The PDK used here is IHP SG13G2 with a modified .lib file: the timing, capacitance and power values were changed, while the .lef, .gds and wire RC files are unchanged. All results below are for the modified .lib, and differ from what the original PDK gives.

===== config.mk =====
export PLATFORM = ihp-sg13g2
export DESIGN_NAME = uart_tx_flat
export DESIGN_NICKNAME = d
export VERILOG_FILES = /design/src/rtl/uart_tx_pkg.sv /design/src/rtl/uart_tx_if.sv /design/src/rtl/tx_fifo.sv /design/src/rtl/uart_tx.sv /design/src/flat_wrapper.sv
export SDC_FILE = /design/constraint.sdc
export NUM_CORES = 1
export LEC_CHECK = 0
export ABC_AREA = 1
export BUFFER_PORTS_ARGS = -buffer_cell sg13g2_buf_2
export CAP_MARGIN = 0
export CORE_ASPECT_RATIO = 1.4
export CORE_UTILIZATION = 30
export DETAILED_ROUTE_END_ITERATION = 8
export LIB_FILES = /design/modified/sg13g2_stdcell_typ_1p20V_25C.lib
export SLEW_MARGIN = 20
export SYNTH_ARGS = -nofsm -noshare
export SYNTH_HDL_FRONTEND = slang
export SYNTH_SLANG_ARGS = --single-unit

===== constraint.sdc =====
create_clock -name clk -period 2.4 [get_ports clk]
set_input_delay 0.24 -clock clk [delete_from_list [all_inputs] [get_ports clk]]
set_output_delay 0.24 -clock clk [all_outputs]
set_load 0.01 [all_outputs]

===== src/rtl/uart_tx_pkg.sv =====
// Shared constants for the UART transmitter: FSM encodings and default sizing.
package uart_tx_pkg;

  localparam int unsigned DefClksPerBit = 87;
  localparam int unsigned DefFifoDepth  = 4;

  // Kept as plain constants so older code that compares raw state bits still works.
  localparam logic [1:0] StIdle  = 2'd0;
  localparam logic [1:0] StStart = 2'd1;
  localparam logic [1:0] StData  = 2'd2;
  localparam logic [1:0] StStop  = 2'd3;

endpackage


===== src/rtl/uart_tx_if.sv =====
// CPU-side write port of the UART transmitter.
interface uart_tx_if;

  logic       wr_en;
  logic [7:0] wr_data;
  logic       full;
  logic       busy;
  logic       overflow;

  modport master (
    output wr_en,
    output wr_data,
    input  full,
    input  busy,
    input  overflow
  );

  modport slave (
    input  wr_en,
    input  wr_data,
    output full,
    output busy,
    output overflow
  );

endinterface


===== src/rtl/tx_fifo.sv =====
// Transmit byte FIFO; pushes while full are ignored, full is a registered flag.
module tx_fifo
  import uart_tx_pkg::*;
#(
  parameter int unsigned DEPTH = DefFifoDepth
) (
  input  logic                     clk,
  input  logic                     rst_n,
  input  logic                     push,
  input  logic                     pop,
  input  logic [7:0]               din,
  output logic [7:0]               dout,
  output logic [$clog2(DEPTH):0]   count,
  output logic                     full
);

  localparam int unsigned PtrW = $clog2(DEPTH);

  logic [7:0]      mem_q [DEPTH];
  logic [PtrW-1:0] wr_ptr_q, rd_ptr_q;
  logic [PtrW:0]   count_q, count_d;
  logic            full_q;
  logic            do_push, do_pop;

  assign do_push = push & ~full_q;
  assign do_pop  = pop & (count_q != '0);

  // Occupancy update; a simultaneous push and pop leaves it unchanged.
  always_comb begin
    count_d = count_q;
    case ({do_push, do_pop})
      2'b10:   count_d = count_q + (PtrW + 1)'(1);
      2'b01:   count_d = count_q - (PtrW + 1)'(1);
      default: count_d = count_q;
    endcase
  end

  // Pointers wrap naturally since DEPTH is a power of two.
  always_ff @(posedge clk or negedge rst_n) begin
    if (!rst_n) begin
      wr_ptr_q <= '0;
      rd_ptr_q <= '0;
      count_q  <= '0;
      full_q   <= 1'b0;
    end else begin
      if (do_push) wr_ptr_q <= wr_ptr_q + PtrW'(1);
      if (do_pop)  rd_ptr_q <= rd_ptr_q + PtrW'(1);
      count_q <= count_d;
      full_q  <= (count_d == (PtrW + 1)'(DEPTH));
    end
  end

  // Storage needs no reset; the pointers define what is valid.
  always_ff @(posedge clk) begin
    if (do_push) mem_q[wr_ptr_q] <= din;
  end

  assign dout  = mem_q[rd_ptr_q];
  assign count = count_q;
  assign full  = full_q;

endmodule


===== src/rtl/uart_tx.sv =====
// 8N1 UART transmitter with a small write FIFO; frames run back to back while data is queued.
module uart_tx
  import uart_tx_pkg::*;
#(
  parameter int unsigned CLKS_PER_BIT = DefClksPerBit,
  parameter int unsigned FIFO_DEPTH   = DefFifoDepth
) (
  input  logic     clk,
  input  logic     rst_n,
  uart_tx_if.slave bus,
  output logic     tx
);

  localparam int unsigned  CntW      = $clog2(CLKS_PER_BIT);
  localparam int unsigned  PtrW      = $clog2(FIFO_DEPTH);
  localparam logic [CntW-1:0] CntReload = CntW'(CLKS_PER_BIT - 1);

  logic [1:0]      state_q, state_d;
  logic [CntW-1:0] cnt_q, cnt_d;
  logic [2:0]      bit_idx_q, bit_idx_d;
  logic [7:0]      shift_q, shift_d;
  logic            tx_q, tx_d;
  logic            overflow_q;

  logic            fifo_pop;
  logic [7:0]      fifo_dout;
  logic [PtrW:0]   fifo_count;
  logic            fifo_full;
  logic            fifo_empty;
  logic            bit_done;

  tx_fifo #(
    .DEPTH (FIFO_DEPTH)
  ) u_fifo (
    .clk   (clk),
    .rst_n (rst_n),
    .push  (bus.wr_en),
    .pop   (fifo_pop),
    .din   (bus.wr_data),
    .dout  (fifo_dout),
    .count (fifo_count),
    .full  (fifo_full)
  );

  assign fifo_empty = (fifo_count == '0);
  assign bit_done   = (cnt_q == '0);

  // Next-state: baud down-counter, bit index and FIFO pop at frame boundaries.
  always_comb begin
    state_d   = state_q;
    cnt_d     = cnt_q;
    bit_idx_d = bit_idx_q;
    shift_d   = shift_q;
    fifo_pop  = 1'b0;
    case (state_q)
      StIdle: begin
        if (!fifo_empty) begin
          fifo_pop = 1'b1;
          shift_d  = fifo_dout;
          cnt_d    = CntReload;
          state_d  = StStart;
        end
      end
      StStart: begin
        if (bit_done) begin
          cnt_d     = CntReload;
          bit_idx_d = 3'd0;
          state_d   = StData;
        end else begin
          cnt_d = cnt_q - CntW'(1);
        end
      end
      StData: begin
        if (bit_done) begin
          cnt_d     = CntReload;
          bit_idx_d = bit_idx_q + 3'd1;
          if (bit_idx_q == 3'd7) state_d = StStop;
        end else begin
          cnt_d = cnt_q - CntW'(1);
        end
      end
      StStop: begin
        if (bit_done) begin
          if (!fifo_empty) begin
            // Chain straight into the next start bit with no idle cycle.
            fifo_pop = 1'b1;
            shift_d  = fifo_dout;
            cnt_d    = CntReload;
            state_d  = StStart;
          end else begin
            state_d = StIdle;
          end
        end else begin
          cnt_d = cnt_q - CntW'(1);
        end
      end
      default: state_d = StIdle;
    endcase
  end

  // Line level for the current state; registered below so tx never glitches.
  always_comb begin
    case (state_q)
      StStart: tx_d = 1'b0;
      StData:  tx_d = shift_q[bit_idx_q];
      default: tx_d = 1'b1;
    endcase
  end

  // State registers; reset aborts any frame and forces the line idle.
  always_ff @(posedge clk or negedge rst_n) begin
    if (!rst_n) begin
      state_q    <= StIdle;
      cnt_q      <= '0;
      bit_idx_q  <= '0;
      shift_q    <= '0;
      tx_q       <= 1'b1;
      overflow_q <= 1'b0;
    end else begin
      state_q    <= state_d;
      cnt_q      <= cnt_d;
      bit_idx_q  <= bit_idx_d;
      shift_q    <= shift_d;
      tx_q       <= tx_d;
      overflow_q <= overflow_q | (bus.wr_en & fifo_full);
    end
  end

  assign tx           = tx_q;
  assign bus.full     = fifo_full;
  assign bus.overflow = overflow_q;
  assign bus.busy     = !fifo_empty || (state_q != StIdle);

endmodule


===== src/flat_wrapper.sv =====
// flat-port wrapper written by rule: the top's interface ports become plain ports
module uart_tx_flat import uart_tx_pkg::*;
#(
  parameter int unsigned CLKS_PER_BIT = DefClksPerBit,
  parameter int unsigned FIFO_DEPTH   = DefFifoDepth
)
  (clk, rst_n, tx, bus_wr_en, bus_wr_data, bus_full, bus_busy, bus_overflow);
  uart_tx_if bus_i ();
  input  logic clk;
  input  logic rst_n;
  output logic tx;
  input wire logic [$bits(bus_i.wr_en)-1:0] bus_wr_en;
  input wire logic [$bits(bus_i.wr_data)-1:0] bus_wr_data;
  output wire logic [$bits(bus_i.full)-1:0] bus_full;
  output wire logic [$bits(bus_i.busy)-1:0] bus_busy;
  output wire logic [$bits(bus_i.overflow)-1:0] bus_overflow;
  assign bus_i.wr_en = bus_wr_en;
  assign bus_i.wr_data = bus_wr_data;
  assign bus_full = bus_i.full;
  assign bus_busy = bus_i.busy;
  assign bus_overflow = bus_i.overflow;
  uart_tx #(.CLKS_PER_BIT(CLKS_PER_BIT), .FIFO_DEPTH(FIFO_DEPTH)) u_core (.clk(clk), .rst_n(rst_n), .bus(bus_i), .tx(tx));
endmodule

===== ihp-sg13g2_excerpts/config.mk =====
# Some lines of ihp-sg13g2/config.mk
# The design's config.mk overrides what is set with ?=.
export DONT_USE_CELLS += \
sg13g2_lgcp_1 \
sg13g2_sighold \
sg13g2_slgcp_1 \
sg13g2_dfrbp_2
export MIN_ROUTING_LAYER    ?= Metal2
export MAX_ROUTING_LAYER    ?= Metal5

===== ihp-sg13g2_excerpts/tech.lef =====
# Some lines of ihp-sg13g2/lef/sg13g2_tech.lef
LAYER Metal1
  TYPE ROUTING ;
  DIRECTION HORIZONTAL ;
  PITCH 0.42 ;
  WIDTH 0.16 ;
END Metal1
LAYER Metal2
  TYPE ROUTING ;
  DIRECTION VERTICAL ;
  PITCH 0.48 ;
  WIDTH 0.20 ;
END Metal2
LAYER Metal3
  TYPE ROUTING ;
  DIRECTION HORIZONTAL ;
  PITCH 0.42 ;
  WIDTH 0.20 ;
END Metal3
LAYER Metal4
  TYPE ROUTING ;
  DIRECTION VERTICAL ;
  PITCH 0.48 ;
  WIDTH 0.20 ;
END Metal4
LAYER Metal5
  TYPE ROUTING ;
  DIRECTION HORIZONTAL ;
  PITCH 0.42 ;
  WIDTH 0.20 ;
END Metal5
# Some lines of ihp-sg13g2/lef/sg13g2_stdcell.lef
SITE CoreSite
  CLASS CORE ;
  SIZE 0.48 BY 3.78 ;
END CoreSite

===== ihp-sg13g2_excerpts/setRC.tcl =====
# Some lines of ihp-sg13g2/setRC.tcl
# kohm/um and pF/um, for estimates until the routed wires are extracted.
set_layer_rc -layer Metal2 -resistance 2.53519E-03 -capacitance 1.69121E-04
set_layer_rc -layer Metal3 -resistance 1.54329E-03 -capacitance 1.82832E-04
set_layer_rc -layer Metal4 -resistance 6.31424E-04 -capacitance 1.66454E-04
set_layer_rc -layer Metal5 -resistance 6.84051E-04 -capacitance 8.57431E-05
set_wire_rc -signal -resistance 2.07259E-03 -capacitance 1.73072E-04
set_wire_rc -clock -resistance 2.48603E-03 -capacitance 1.44812E-04

===== ihp-sg13g2_excerpts/modified/cells.lib =====
/* modified .lib (not the original values) */
/* Excerpt of the modified library that the flow read. It holds, for a selection of cell families,
   the type with the most instances after synthesis of run 1. It also covers part of the worst setup
   path after layout of run 1. Some of that path's arcs have their delay table, with only the index
   points near the path's slews and loads. Where several tables fit an arc's edges, the slowest sets
   its delay; tables that set no delay on this path are left out. Further tables are examples, with
   their first few index points only. Everything else is left out. */
/* /design/modified/sg13g2_stdcell_typ_1p20V_25C.lib (modified) */
library (sg13g2_stdcell_typ_1p20V_25C) {
  delay_model : table_lookup;
  capacitive_load_unit (1,pf);
  leakage_power_unit : "1pW";
  time_unit : "1ns";
  voltage_unit : "1V";
  nom_voltage : 1.2;
  power_lut_template (POWER_7x7ds1) {
    variable_1 : input_transition_time;
    variable_2 : total_output_net_capacitance;
  }
  lu_table_template (TIMING_DELAY_7x7ds1) {
    variable_1 : input_net_transition;
    variable_2 : total_output_net_capacitance;
  }
  power_lut_template (passive_POWER_7x1ds1) {
    variable_1 : input_transition_time;
  }
  cell (sg13g2_a21oi_1) {
    area : 9.072;
    cell_leakage_power : 91.5816;
    pin (Y) {
      direction : "output";
      function : "!((A1*A2)+B1)";
      max_capacitance : 0.3;
      internal_power () {
        related_pin : "B1";
        rise_power (POWER_7x7ds1) {
          index_1 ("0.0186, 0.0966");
          index_2 ("0.001, 0.0234, 0.039");
          values ( \
            "0.00207249, 0.002486, 0.00244785", \
            "0.00201756, 0.00225601, 0.0023004" \
          );
        }
      }
    }
    pin (A1) {
      direction : "input";
      capacitance : 0.00198919;
    }
    pin (A2) {
      direction : "input";
      capacitance : 0.00201266;
    }
    pin (B1) {
      direction : "input";
      capacitance : 0.00189967;
    }
  }
  cell (sg13g2_a21oi_2) {
    area : 14.5152;
    pin (Y) {
      direction : "output";
      function : "!((A1*A2)+B1)";
      max_capacitance : 0.6;
      timing () {
        related_pin : "A1";
        timing_sense : negative_unate;
        timing_type : combinational;
        cell_fall (TIMING_DELAY_7x7ds1) {
          index_1 ("0.174, 0.3294, 0.6408");
          index_2 ("0.001, 0.0468, 0.078");
          values ( \
            "0.0516258, 0.135993, 0.179756", \
            "0.0665267, 0.173355, 0.22435", \
            "0.0872979, 0.229029, 0.293408" \
          );
        }
      }
    }
    pin (A1) {
      direction : "input";
      capacitance : 0.00383661;
    }
    pin (A2) {
      direction : "input";
      capacitance : 0.00401298;
    }
    pin (B1) {
      direction : "input";
      capacitance : 0.00372247;
    }
  }
  cell (sg13g2_and3_1) {
    area : 12.7008;
    cell_leakage_power : 199.46;
    pin (X) {
      direction : "output";
      function : "(A*B*C)";
      max_capacitance : 0.3;
      timing () {
        related_pin : "A";
        timing_sense : positive_unate;
        timing_type : combinational;
        cell_rise (TIMING_DELAY_7x7ds1) {
          index_1 ("0.0186, 0.0966, 0.174");
          index_2 ("0.001, 0.0234, 0.039");
          values ( \
            "0.0557382, 0.102615, 0.129872", \
            "0.075454, 0.122647, 0.150083", \
            "0.0898064, 0.137951, 0.1654" \
          );
        }
      }
    }
    pin (A) {
      direction : "input";
      capacitance : 0.0019525;
    }
    pin (B) {
      direction : "input";
      capacitance : 0.0019361;
    }
    pin (C) {
      direction : "input";
      capacitance : 0.00194231;
    }
  }
  cell (sg13g2_buf_1) {
    area : 7.2576;
    cell_leakage_power : 152.237;
    pin (X) {
      direction : "output";
      function : "A";
      max_capacitance : 0.3;
      timing () {
        related_pin : "A";
        timing_sense : positive_unate;
        timing_type : combinational;
        cell_fall (TIMING_DELAY_7x7ds1) {
          index_1 ("0.0186, 0.0966, 0.174");
          index_2 ("0.0234, 0.039");
          values ( \
            "0.0668924, 0.0885199", \
            "0.0881243, 0.109793", \
            "0.101348, 0.123084" \
          );
        }
      }
    }
    pin (A) {
      direction : "input";
      capacitance : 0.00176544;
    }
  }
  cell (sg13g2_dfrbpq_1) {
    area : 48.9888;
    cell_leakage_power : 842.351;
    pin (Q) {
      direction : "output";
      function : "IQ";
      max_capacitance : 0.3;
      timing () {
        related_pin : "CLK";
        timing_sense : non_unate;
        timing_type : rising_edge;
        cell_fall (TIMING_DELAY_7x7ds1) {
          index_1 ("0.0186, 0.0966, 0.174");
          index_2 ("0.001, 0.0234");
          values ( \
            "0.115714, 0.156838", \
            "0.143921, 0.18514", \
            "0.162883, 0.20408" \
          );
        }
      }
    }
    pin (CLK) {
      direction : "input";
      capacitance : 0.00229883;
      internal_power () {
        rise_power (passive_POWER_7x1ds1) {
          index_1 ("0.0186, 0.0966");
          values ( \
            "0.00662808, 0.0063963" \
          );
        }
      }
    }
    pin (D) {
      direction : "input";
      capacitance : 0.00117828;
    }
    pin (RESET_B) {
      direction : "input";
      capacitance : 0.00422193;
    }
    ff (IQ,IQN) {
      clear : "RESET_B'";
      clocked_on : "CLK";
      next_state : "D";
    }
  }
  cell (sg13g2_inv_1) {
    area : 5.4432;
    cell_leakage_power : 56.0728;
    pin (Y) {
      direction : "output";
      function : "!(A)";
      max_capacitance : 0.3;
      timing () {
        related_pin : "A";
        timing_sense : negative_unate;
        timing_type : combinational;
        cell_rise (TIMING_DELAY_7x7ds1) {
          index_1 ("0.0186, 0.0966, 0.174");
          index_2 ("0.001, 0.0234, 0.039");
          values ( \
            "0.0152179, 0.0628237, 0.0948214", \
            "0.0294767, 0.0942605, 0.127533", \
            "0.0365999, 0.119162, 0.156315" \
          );
        }
      }
    }
    pin (A) {
      direction : "input";
      capacitance : 0.00226529;
    }
  }
  cell (sg13g2_mux2_1) {
    area : 18.144;
    cell_leakage_power : 364.582;
    pin (X) {
      direction : "output";
      function : "(!S*A0)+(S*A1)";
      max_capacitance : 0.3;
      timing () {
        related_pin : "A0";
        timing_sense : positive_unate;
        timing_type : combinational;
        cell_rise (TIMING_DELAY_7x7ds1) {
          index_1 ("0.0186, 0.0966");
          index_2 ("0.001, 0.0234");
          values ( \
            "0.0544337, 0.103091", \
            "0.0789026, 0.127789" \
          );
        }
      }
    }
    pin (A0) {
      direction : "input";
      capacitance : 0.00233566;
    }
    pin (A1) {
      direction : "input";
      capacitance : 0.00242307;
    }
    pin (S) {
      direction : "input";
      capacitance : 0.00424226;
    }
  }
  cell (sg13g2_nand2_1) {
    area : 7.2576;
    cell_leakage_power : 73.9335;
    pin (Y) {
      direction : "output";
      function : "!(A*B)";
      max_capacitance : 0.3;
    }
    pin (A) {
      direction : "input";
      capacitance : 0.00277049;
    }
    pin (B) {
      direction : "input";
      capacitance : 0.002859;
    }
  }
  cell (sg13g2_nand3_1) {
    area : 9.072;
    pin (Y) {
      direction : "output";
      function : "!(A*B*C)";
      max_capacitance : 0.3;
      timing () {
        related_pin : "A";
        timing_sense : negative_unate;
        timing_type : combinational;
        cell_fall (TIMING_DELAY_7x7ds1) {
          index_1 ("0.0186, 0.0966, 0.174");
          index_2 ("0.001, 0.0234, 0.039");
          values ( \
            "0.038658, 0.158614, 0.240509", \
            "0.0610901, 0.191031, 0.273393", \
            "0.0753572, 0.22205, 0.306041" \
          );
        }
      }
    }
    pin (A) {
      direction : "input";
      capacitance : 0.00276458;
    }
    pin (B) {
      direction : "input";
      capacitance : 0.00288911;
    }
    pin (C) {
      direction : "input";
      capacitance : 0.00286;
    }
  }
  cell (sg13g2_nor2_1) {
    area : 7.2576;
    cell_leakage_power : 93.7036;
    pin (Y) {
      direction : "output";
      function : "!(A+B)";
      max_capacitance : 0.3;
      internal_power () {
        related_pin : "B";
        rise_power (POWER_7x7ds1) {
          index_1 ("0.0186, 0.0966, 0.174");
          index_2 ("0.001, 0.0234, 0.039");
          values ( \
            "0.00191086, 0.00226826, 0.00227041", \
            "0.0018395, 0.00205158, 0.00208197", \
            "0.00197131, 0.00203266, 0.00204895" \
          );
        }
      }
    }
    pin (A) {
      direction : "input";
      capacitance : 0.00228051;
    }
    pin (B) {
      direction : "input";
      capacitance : 0.00218929;
    }
  }
  cell (sg13g2_nor2_2) {
    area : 10.8864;
    pin (Y) {
      direction : "output";
      function : "!(A+B)";
      max_capacitance : 0.3;
      timing () {
        related_pin : "A";
        timing_sense : negative_unate;
        timing_type : combinational;
        cell_rise (TIMING_DELAY_7x7ds1) {
          index_1 ("0.0186, 0.0966, 0.174");
          index_2 ("0.001, 0.0234");
          values ( \
            "0.036637, 0.0987688", \
            "0.0583371, 0.127315", \
            "0.0693691, 0.149479" \
          );
        }
      }
    }
    pin (A) {
      direction : "input";
      capacitance : 0.00435249;
    }
    pin (B) {
      direction : "input";
      capacitance : 0.00420324;
    }
  }
  cell (sg13g2_nor3_2) {
    area : 16.3296;
    pin (Y) {
      direction : "output";
      function : "!(A+B+C)";
      max_capacitance : 0.6;
      timing () {
        related_pin : "C";
        timing_sense : negative_unate;
        timing_type : combinational;
        cell_rise (TIMING_DELAY_7x7ds1) {
          index_1 ("0.0966, 0.174");
          index_2 ("0.001, 0.0468, 0.078");
          values ( \
            "0.0646605, 0.26304, 0.391334", \
            "0.0779257, 0.291507, 0.419747" \
          );
        }
      }
    }
    pin (A) {
      direction : "input";
      capacitance : 0.00431977;
    }
    pin (B) {
      direction : "input";
      capacitance : 0.00431385;
    }
    pin (C) {
      direction : "input";
      capacitance : 0.00417889;
    }
  }
  cell (sg13g2_o21ai_1) {
    area : 9.072;
    cell_leakage_power : 105.111;
    pin (Y) {
      direction : "output";
      function : "!((A1+A2)*B1)";
      max_capacitance : 0.3;
      timing () {
        related_pin : "A1";
        timing_sense : negative_unate;
        timing_type : combinational;
        cell_rise (TIMING_DELAY_7x7ds1) {
          index_1 ("0.0186, 0.0966");
          index_2 ("0.001, 0.0234, 0.039");
          values ( \
            "0.0501311, 0.16772, 0.248238", \
            "0.0715112, 0.192024, 0.272754" \
          );
        }
      }
    }
    pin (A1) {
      direction : "input";
      capacitance : 0.00222522;
    }
    pin (A2) {
      direction : "input";
      capacitance : 0.0022048;
    }
    pin (B1) {
      direction : "input";
      capacitance : 0.00211836;
    }
  }
  cell (sg13g2_tiehi) {
    area : 7.2576;
    cell_leakage_power : 72.002;
    pin (L_HI) {
      direction : "output";
      function : "1";
    }
  }
  cell (sg13g2_xnor2_1) {
    area : 14.5152;
    cell_leakage_power : 260.988;
    pin (Y) {
      direction : "output";
      function : "!(A^B)";
      max_capacitance : 0.3;
    }
    pin (A) {
      direction : "input";
      capacitance : 0.00528448;
    }
    pin (B) {
      direction : "input";
      capacitance : 0.00478301;
    }
  }
  cell (sg13g2_xor2_1) {
    area : 14.5152;
    pin (X) {
      direction : "output";
      function : "(A^B)";
      max_capacitance : 0.3;
      timing () {
        related_pin : "B";
        timing_sense : positive_unate;
        timing_type : combinational;
        when : "!A";
        cell_rise (TIMING_DELAY_7x7ds1) {
          index_1 ("0.0186, 0.0966, 0.174");
          index_2 ("0.001, 0.0234, 0.039");
          values ( \
            "0.0681215, 0.185046, 0.265917", \
            "0.0966202, 0.215521, 0.297078", \
            "0.115996, 0.234966, 0.316513" \
          );
        }
      }
    }
    pin (A) {
      direction : "input";
      capacitance : 0.00540055;
    }
    pin (B) {
      direction : "input";
      capacitance : 0.00482747;
    }
  }
}

Results with the modified .lib:
Use of the excerpt's cells after synthesis of run 1.
Cells by type: nor2_1 (number 70, area 508.0 um2); dfrbpq_1 (number 62, area 3037.3 um2); a21oi_1 (number 55, area 499.0 um2); inv_1 (number 54, area 293.9 um2); o21ai_1 (number 38, area 344.7 um2); buf_1 (number 10, area 72.6 um2); nand2_1 (number 10, area 72.6 um2); mux2_1 (number 7, area 127.0 um2); nand3_1 (number 5, area 45.4 um2); xnor2_1 (number 3, area 43.5 um2); nor3_2 (number 2, area 32.7 um2); xor2_1 (number 2, area 29.0 um2); nor2_2 (number 2, area 21.8 um2); a21oi_2 (number 1, area 14.5 um2); and3_1 (number 1, area 12.7 um2); tiehi (number 1, area 7.3 um2); types not in the excerpt (9) (number 18, area 183.2 um2); total (number 341, area 5345.1 um2).

Slew, load and delay along the final worst setup path of run 1. With extracted wires. A load is pins plus wire; the timer also models wire resistance, so a delay can differ from the table's value at that load.

Path kind: register to register. Launch clock arrival: 0.1481 ns.

Arc by arc: dfrbpq_1 (pins CLK to Q, edges rise to fall, wire delay to the input 0.0000 ns, input transition 0.0129 ns, fanout 3, output load 0.0127 pF, arc delay 0.1351 ns, output arrival 0.2832 ns); nor2_2 (pins A to Y, edges fall to rise, wire delay to the input 0.0001 ns, input transition 0.0355 ns, fanout 4, output load 0.0132 pF, arc delay 0.0758 ns, output arrival 0.3591 ns); nand3_1 (pins A to Y, edges rise to fall, wire delay to the input 0.0001 ns, input transition 0.0668 ns, fanout 3, output load 0.0103 pF, arc delay 0.1047 ns, output arrival 0.4640 ns); nor3_2 (pins C to Y, edges fall to rise, wire delay to the input 0.0001 ns, input transition 0.0966 ns, fanout 7, output load 0.0265 pF, arc delay 0.1751 ns, output arrival 0.6391 ns); a21oi_2 (pins A1 to Y, edges rise to fall, wire delay to the input 0.0002 ns, input transition 0.1852 ns, fanout 7, output load 0.0312 pF, arc delay 0.1093 ns, output arrival 0.7486 ns); buf_1 (pins A to X, edges fall to fall, wire delay to the input 0.0003 ns, input transition 0.0841 ns, fanout 7, output load 0.0311 pF, arc delay 0.0950 ns, output arrival 0.8439 ns); buf_1 (pins A to X, edges fall to fall, wire delay to the input 0.0007 ns, input transition 0.0634 ns, fanout 5, output load 0.0248 pF, arc delay 0.0809 ns, output arrival 0.9255 ns); nor2_1 (pins B to Y, edges fall to rise, wire delay to the input 0.0004 ns, input transition 0.0517 ns, fanout 1, output load 0.0058 pF, arc delay 0.0694 ns, output arrival 0.9952 ns); xor2_1 (pins B to X, edges rise to rise, wire delay to the input 0.0000 ns, input transition 0.0642 ns, fanout 1, output load 0.0021 pF, arc delay 0.0907 ns, output arrival 1.0860 ns).

Data arrival time: 1.0860 ns. Required time: 2.4558 ns. Slack: 1.3698 ns.

Results with the modified .lib:
==> results of run 1 <==
==> metal layers <==
metal,part of all wire (%),vias to the layer above,global-route usage (%),wire length (um)
Metal2,59,1055,11.9,4720
Metal1,-,1271,-,-
Metal3,39,37,5.94,3110
Metal4,2.3,0,0,182
Metal5,0,-,0,0
==> synth_stat cells, types with 2 or more instances <==
master and number:
mux2_1 7, nor2_2 2, buf_1 10, nand3_1 5, o21ai_1 38, dfrbpq_1 62
xor2_1 2, nor3_1 6, a21oi_1 55, nor4_1 2, a22oi_1 2, nor2_1 70
nand2_2 2, nor3_2 2, nand2_1 10, inv_1 54, xnor2_1 3, nor2b_1 2
==> area by class of cell <==
type,count,area [um2],area share (%)
sequential,62,3040,46.5
multi-input combinational,214,1930,29.6
clock buffer,17,749,11.5
inverter,54,294,4.50
timing repair buffer,34,272,4.17
tie,32,232,3.56
clock inverter,2,10.9,0.167
==> cells by family (layout without fill, tap and decap cells) <==
logic type             count (synthesis)  count (layout)  share of synthesized area [%]
flip-flops                            62              62                           56.8
other                                  1              32                          0.136
AND/OR/NAND/NOR                      105             105                           15.8
multiplexers                           7               7                           2.38
AO/OA/AOI/OAI                         97              97                           16.7
XOR/XNOR                               5               5                           1.36
buffers and inverters                 64             107                           6.86
==> tightest hold or removal path, delay by kind of cell, from the launching register on <==
| family | cells | cell delay (ps) |
|---|---|---|
| DFF | 1 | 120 |
| buffers and inverters | 1 | 20 |
| AOI/OAI and AO/OA | 1 | 20 |
==> metrics by stage <==
step / total power [mW] / util (%) / area, um2 / setup WS [ps]
after floorplan: 1.82 / - / 5570 / 1520
after global placement: 2.03 / 33.1 / 5770 / 1380
after detailed placement: 2.06 / 33.1 / 5770 / 1370
after CTS: 3.24 / 37.5 / 6530 / 1370
after global routing: 3.45 / 37.5 / 6530 / 1210
final: 3.21 / 37.5 / 6530 / 1370
==> flip-flops by register name (all words and copies together) (netlist names) <==
| register | cells |
|---|---|
| u_core.u_fifo.wr_ptr_q | 2 |
| u_core.shift_q | 8 |
| u_core.cnt_q | 7 |
| u_core.state_q | 2 |
| u_core.tx | 1 |
| u_core.u_fifo.rd_ptr_q | 2 |
| u_core.bus.overflow | 1 |
| u_core.u_fifo.full | 1 |
| u_core.u_fifo.mem_q | 32 |
| u_core.bit_idx_q | 3 |
| u_core.u_fifo.count | 3 |
==> worst paths after layout <==
kind,depth (start not counted),start,to,slack [ps]
max,8,u_core.cnt_q[1]$_DFF_PN0_,u_core.u_fifo.rd_ptr_q[1]$_DFFE_PN0P_,1370
min in group asynchronous,1,rst_n,u_core.bus.overflow$_DFF_PN0_,240
min,2,u_core.bus.overflow$_DFF_PN0_,u_core.bus.overflow$_DFF_PN0_,190
max reg2reg,8,u_core.cnt_q[1]$_DFF_PN0_,u_core.u_fifo.rd_ptr_q[1]$_DFFE_PN0P_,1370
max in group asynchronous,3,rst_n,u_core.bit_idx_q[2]$_DFFE_PN0P_,1910
min reg2reg,2,u_core.bus.overflow$_DFF_PN0_,u_core.bus.overflow$_DFF_PN0_,190
==> report_power, final <==
part | internal, mW | total [mW] | switching [mW]
registers | 1.22 | 1.38 | 0.155
logic | 0.273 | 0.680 | 0.407
clock network | 0.841 | 1.15 | 0.310
total | 2.34 | 3.21 | 0.871
==> cell usage in the layout (no fill, tap or decap), drive strengths merged <==
cell     n
xor2     2
nand3    5
and2     1
dfrbpq  62
nor3     8
inv     56
nor2    72
nor2b    3
and3     1
a21o     1
a21oi   56
tiehi   32
mux2     7
xnor2    3
nor4     2
nand2   12
buf     51
o21ai   38
a22oi    2
nand4    1
==> out/summary.txt, run 1 <==
Initial DRT Pass Iterations - 4
Die area - 28500 um2
Top-area cell type share of the netlist area - 56.8%
Filler cells - 1108
CTS Buf Count - 17
Critical Path Source Type - register
Syn avg cell area - 15.7 um2
Antenna diode count - 0
CTS resizes - 0
Final Cycle Share - 42.9%
P_leak - 896 nW
Sequential area share after synthesis - 56.8%
Post-Syn Area - 5350 um2
Initial DRC count - 140
Critical path's slowest cell - nor3_2
Synthesized instance count - 341
Setup Crit Path Kind - register to register
Max-fanout violation count - 1
Clock transition at the registers of the reported paths - 10 ps
Via density - 5.69
Largest net degree at the start of global routing - 17
# clock sinks - 62
Main area contributors after synthesis - dfrbpq_1 (57%), nor2_1 (9.5%), a21oi_1 (9.3%), o21ai_1 (6.4%), inv_1 (5.5%)
Crit Path Max Fanout - 7
Non-Filler Instances - 415
WL final - 8.01 mm
Pwr/cell area - 491 nW/um2
Port Buffers - 14
Grt total ovfl - 0
Final nets - 426
Critical path's largest stage delay - 180 ps
Fmax - 971 MHz
Synth unique cells - 25
Yosys top cell by area - dfrbpq_1
Final setup vio count - 0
Worst Max-Slew Pin Slew - 196 ps
Final Max Slew Viols - 0
Synth Register Bits - 62
Postcts setup bufs - 0
Hold-fix buffers at CTS - 0
Worst Hold Class - register to register
All-Layer GR Usage - 4.28%
Max-Cap Viols - 0
Total Neg Setup Slack - 0 ps
First-pass GRT wire length - 13.8 mm
Yosys warnings - 1
Synth-to-Final Area Change - 22.2%
Hold slack - 188 ps
Root buffer cell - buf_8
Skew-Pair Late Insertion Delay - 150 ps
Vias in the first global route - 2372
Die height - 193 um
Clk_skew - 4.42 ps
DR WL/cell - 19.3 um
CP Data Required Time - 2460 ps
Worst vdd ir - 3830 uV
Failing checks - max-fanout violations
Half-perimeter wire length after placement - 6.12 mm
Share of cells above drive strength 1 - 9.40%
Effective utilization at floorplan - 30.7%
Relative max-transition margin - 92.2%
Num rows - 41
Final GP Congestion - 0.453
Tap Count - 0
CP Buf/Inv Count - 2
I/O pin cnt - 15
Max Buffers Root-to-Sink - 2
Tmin final - 1030 ps
DRC Markers - 0
CTS tree - built
Top delay family on crit path - simple AND/OR/NAND/NOR gates
RSZ-0062 raised after global routing - no
Crit path capture type - register
Cell mode on critical path - buf_1
Status - complete, but fails checks
CP Cell Sequence - nor2_2 -> nand3_1 -> nor3_2 -> a21oi_2 -> buf_1 -> buf_1 -> nor2_1 -> xor2_1
Initial antenna violation count - 0
Placed insts - 396
Most used flip-flop cell after synthesis - dfrbpq_1
Via count - 2363
Chip width - 148 um
Fin. Hold Viols - 0
Final ANT Viol Nets - 0
Htree depth - 4
Arrival time at the worst endpoint - 1090 ps
CORE AREA - 17400 um2
Note: power is estimated with default switching activity, not from simulation.
==> inputs of run 2 (changes only) <==
clock period = 0.93 ns   (was 2.4 ns; I/O delays follow)
Results with the modified .lib:
==> run 2 against run 1 <==
- the flow still finishes with violations (max-fanout violations)
- sequential cell count stayed put
- fmax rose by 16%
- final cell count is 4.6% higher
- power grew to 2.6 times the previous value
- register-to-register slack got worse by 1300 ps
- global-route usage is 0.11 points higher
- hold slack got worse by 130 ps
- largest power group unchanged
==> out/summary.txt, run 2 (synthesized netlist as in run 1, its figures left out) <==
Share of cells above drive strength 1 - 11.1% (+1.7 points)
Max Buffers Root-to-Sink - 2 (unchanged)
Worst Hold Path EP - u_core.bus.overflow$_DFF_PN0_
Top delay family on crit path - simple AND/OR/NAND/NOR gates
Most frequent cells in the layout - nor2_1 (69), dfrbpq_1 (60), inv_1 (55), a21oi_1 (53), o21ai_1 (38)
Sw Ratio - 27.5% (+0.31 points)
Initial antenna violation count - 0 (unchanged)
Largest net degree at the start of global routing - 17 (unchanged)
Effective utilization at floorplan - 30.7% (unchanged)
Clock network power share - 35.2% (-0.7 points)
Tap Count - 0 (unchanged)
Worst Max-Slew Pin Slew - 211 ps (+15.6 ps)
PnR worst setup slack - 41.7 ps (-1330 ps)
Final Cell Area - 6690 um2 (+2.5%)
Chip width - 148 um (unchanged)
Switching power - 2.31 mW (+170%)
Reg2Reg Launch Point - u_core.cnt_q[0]$_DFF_PN0_
Final nets - 445 (+4.5%)
Grt total ovfl - 0 (unchanged)
Crit path capture type - register
CP Cell Sequence - nor2_2 -> nand3_1 -> nor3_2 -> a21oi_2 -> nor3_2 -> buf_1 -> nand2_2 -> a21oi_2 -> inv_2 -> nand2_2 -> and3_1
Num rows - 41 (unchanged)
Worst Hold Class - input pin to register
First-pass GRT wire length - 14.0 mm (+1.7%)
Hold depth - 3 (+1)
Clock transition at the registers of the reported paths - 10 ps (about the same)
Final setup vio count - 0 (unchanged)
Skew-Pair Late Insertion Delay - 150 ps (about the same)
Failing checks - max-fanout violations
Critical Path Source Type - register
Worst R2R Setup Slack - 40 ps (-1330 ps)
Dpl cell area - 5850 um2 (+1.3%)
Worst hold start - bus_wr_en
RSZ-0062 raised after global routing - yes
Pwr/cell area - 1260 nW/um2 (+160%)
CORE AREA - 17400 um2 (unchanged)
Max-Cap Viols - 0 (unchanged)
Half-perimeter wire length after placement - 6.32 mm (+3.3%)
CTS Buf Count - 17 (unchanged)
Final GP Congestion - 0.470 (+3.7%)
Via count - 2433 (+3.0%)
Max-fanout violation count - 1 (unchanged)
Setup Crit Path Kind - register to register
Hold-fix buffers at CTS - 0 (unchanged)
Die height - 193 um (unchanged)
Final ANT Viol Nets - 0 (unchanged)
Initial DRC count - 197 (+41%)
Routed wl Metal3 - 3.35 mm (+7.7%)
Most common cell after layout, fill and taps aside - nor2_1
P_leak - 891 nW (-0.52%)
Logic pwr share - 22.6% (+1.4 points)
Die area - 28500 um2 (unchanged)
Most flops, register - u_core.u_fifo.mem_q
All-Layer GR Usage - 4.39% (+0.11 points)
# clock sinks - 62 (unchanged)
Port Buffers - 14 (unchanged)
Synth-to-Final Area Change - 25.2%
CTS tree - built
Fin. Hold Viols - 0 (unchanged)
DR WL/cell - 19.6 um (+1.3%)
Htree depth - 4 (unchanged)
Max reg flops - 32 (unchanged)
WL final - 8.49 mm (+6.0%)
Filler cells - 1090 (-1.6%)
Top flop regs - u_core.u_fifo.mem_q (32), u_core.shift_q (8), u_core.cnt_q (7)
Metal2 Wirelength - 4.79 mm (+1.6%)
Final Max Slew Viols - 0 (unchanged)
I/O pin cnt - 15 (unchanged)
DRC Markers - 0 (unchanged)
Tmin final - 888 ps (-142 ps)
Relative max-transition margin - 91.6% (-0.62 points)
Number of cells on the worst reg-to-reg path - 11 (+3)
CP Buf/Inv Count - 2 (unchanged)
Root buffer cell - buf_8
Final Cycle Share - 95.5% (+53 points)
Critical path's slowest cell - dfrbpq_2
Vias in the first global route - 2430 (+2.4%)
Crit Path Max Fanout - 4 (-3)
Power Internal - 6.10 mW (+160%)
Post-place setup slack - 11.9 ps (-1360 ps)
Routed Metal4 length - 326 um (+79%)
Via density - 5.61 (-1.5%)
Initial DRT Pass Iterations - 4 (unchanged)
Sequential Power Share - 42.3% (-0.6 points)
Critical path's largest stage delay - 130 ps (-50 ps)
CP Data Required Time - 990 ps (-1470 ps)
Status - complete, but fails checks
Worst reg2reg endpoint - u_core.u_fifo.full$_DFF_PN0_
Fmax - 1130 MHz (+16%)
Arrival time at the worst endpoint - 950 ps (-140 ps)
Clk_skew - 6.02 ps (+1.60 ps)
Worst vdd ir - 11200 uV (+190%)
Antenna diode count - 0 (unchanged)
-- run 2: cell types whose count changed in the layout (fill, tap and decap cells not counted) --
cell and delta:
inv_1 -1, dfrbpq_1 -2, a21oi_2 +2, nor2_2 +1, nor2_1 -1, buf_2 +3
inv_2 +1, a21oi_1 -2, dfrbpq_2 +2, buf_1 +16
-- run 2: worst reg2reg max path, stage delays in order, from the launching register on --
cell	delay [ps]
dfrbpq_2	130
nor2_2	60
nand3_1	90
nor3_2	110
a21oi_2	60
nor3_2	100
buf_1	60
nand2_2	40
a21oi_2	40
inv_2	20
nand2_2	30
and3_1	60
-- run 2: worst max path at each step --
stage	from	to	slack, ps	cells past startpoint
2_1_floorplan	u_core.cnt_q[1]$_DFF_PN0_	u_core.u_fifo.full$_DFF_PN0_	50	10
4_1_cts	u_core.cnt_q[1]$_DFF_PN0_	u_core.u_fifo.full$_DFF_PN0_	20	10
6_report	u_core.cnt_q[0]$_DFF_PN0_	u_core.u_fifo.full$_DFF_PN0_	40	11
5_1_grt	u_core.cnt_q[0]$_DFF_PN0_	u_core.u_fifo.full$_DFF_PN0_	-40	11
3_5_place_dp	u_core.cnt_q[0]$_DFF_PN0_	u_core.bit_idx_q[1]$_DFFE_PN0P_	10	10
3_3_place_gp	u_core.cnt_q[1]$_DFF_PN0_	u_core.u_fifo.full$_DFF_PN0_	90	10
-- run 2: metal layers --
layer | vias up | GRT usage (%) | part of all wire, %
Metal1 | 1317 | - | -
Metal2 | 1050 | 11.6 | 56
Metal3 | 63 | 6.40 | 39
Metal4 | 3 | 0.195 | 3.8
Metal5 | - | 0 | 0.24
-- run 2: what timing repair did --
action                                  CTS  global route
pin swaps                                 1             5
resized for setup                         0             7
endpoints found under the setup margin    2            10
setup buffers                             1             8
-- run 2: metrics by stage --
stage	power [mW]	setup TNS, ps	utilization (%)	cells	hold slack, ps
CTS	8.43	0	38.0	426	49.2
global route	9.04	-53.6	38.5	434	59.9
detailed placement	5.38	0	33.6	406	186
floorplan	4.69	0	-	372	165
finish	8.42	0	38.5	434	61.1
global placement	5.29	0	33.6	406	184
-- run 2: final cells by class --
class / instances / area (um2) / area share, %
multi-input combinational: 214 / 1950 / 29.1
tie: 32 / 232 / 3.47
inverter: 54 / 296 / 4.42
clock inverter: 2 / 10.9 / 0.163
clock buffer: 17 / 749 / 11.2
timing repair buffer: 53 / 415 / 6.21
sequential: 62 / 3040 / 45.4
-- run 2: power groups by stage --
stage | clock, mW | sequential (mW) | combinational [mW]
global route | 3.14 | 3.67 | 2.23
global placement | 0 | 3.53 | 1.75
finish | 2.96 | 3.56 | 1.90
detailed placement | 0 | 3.57 | 1.81
floorplan | 0 | 3.40 | 1.29
CTS | 3.02 | 3.57 | 1.84
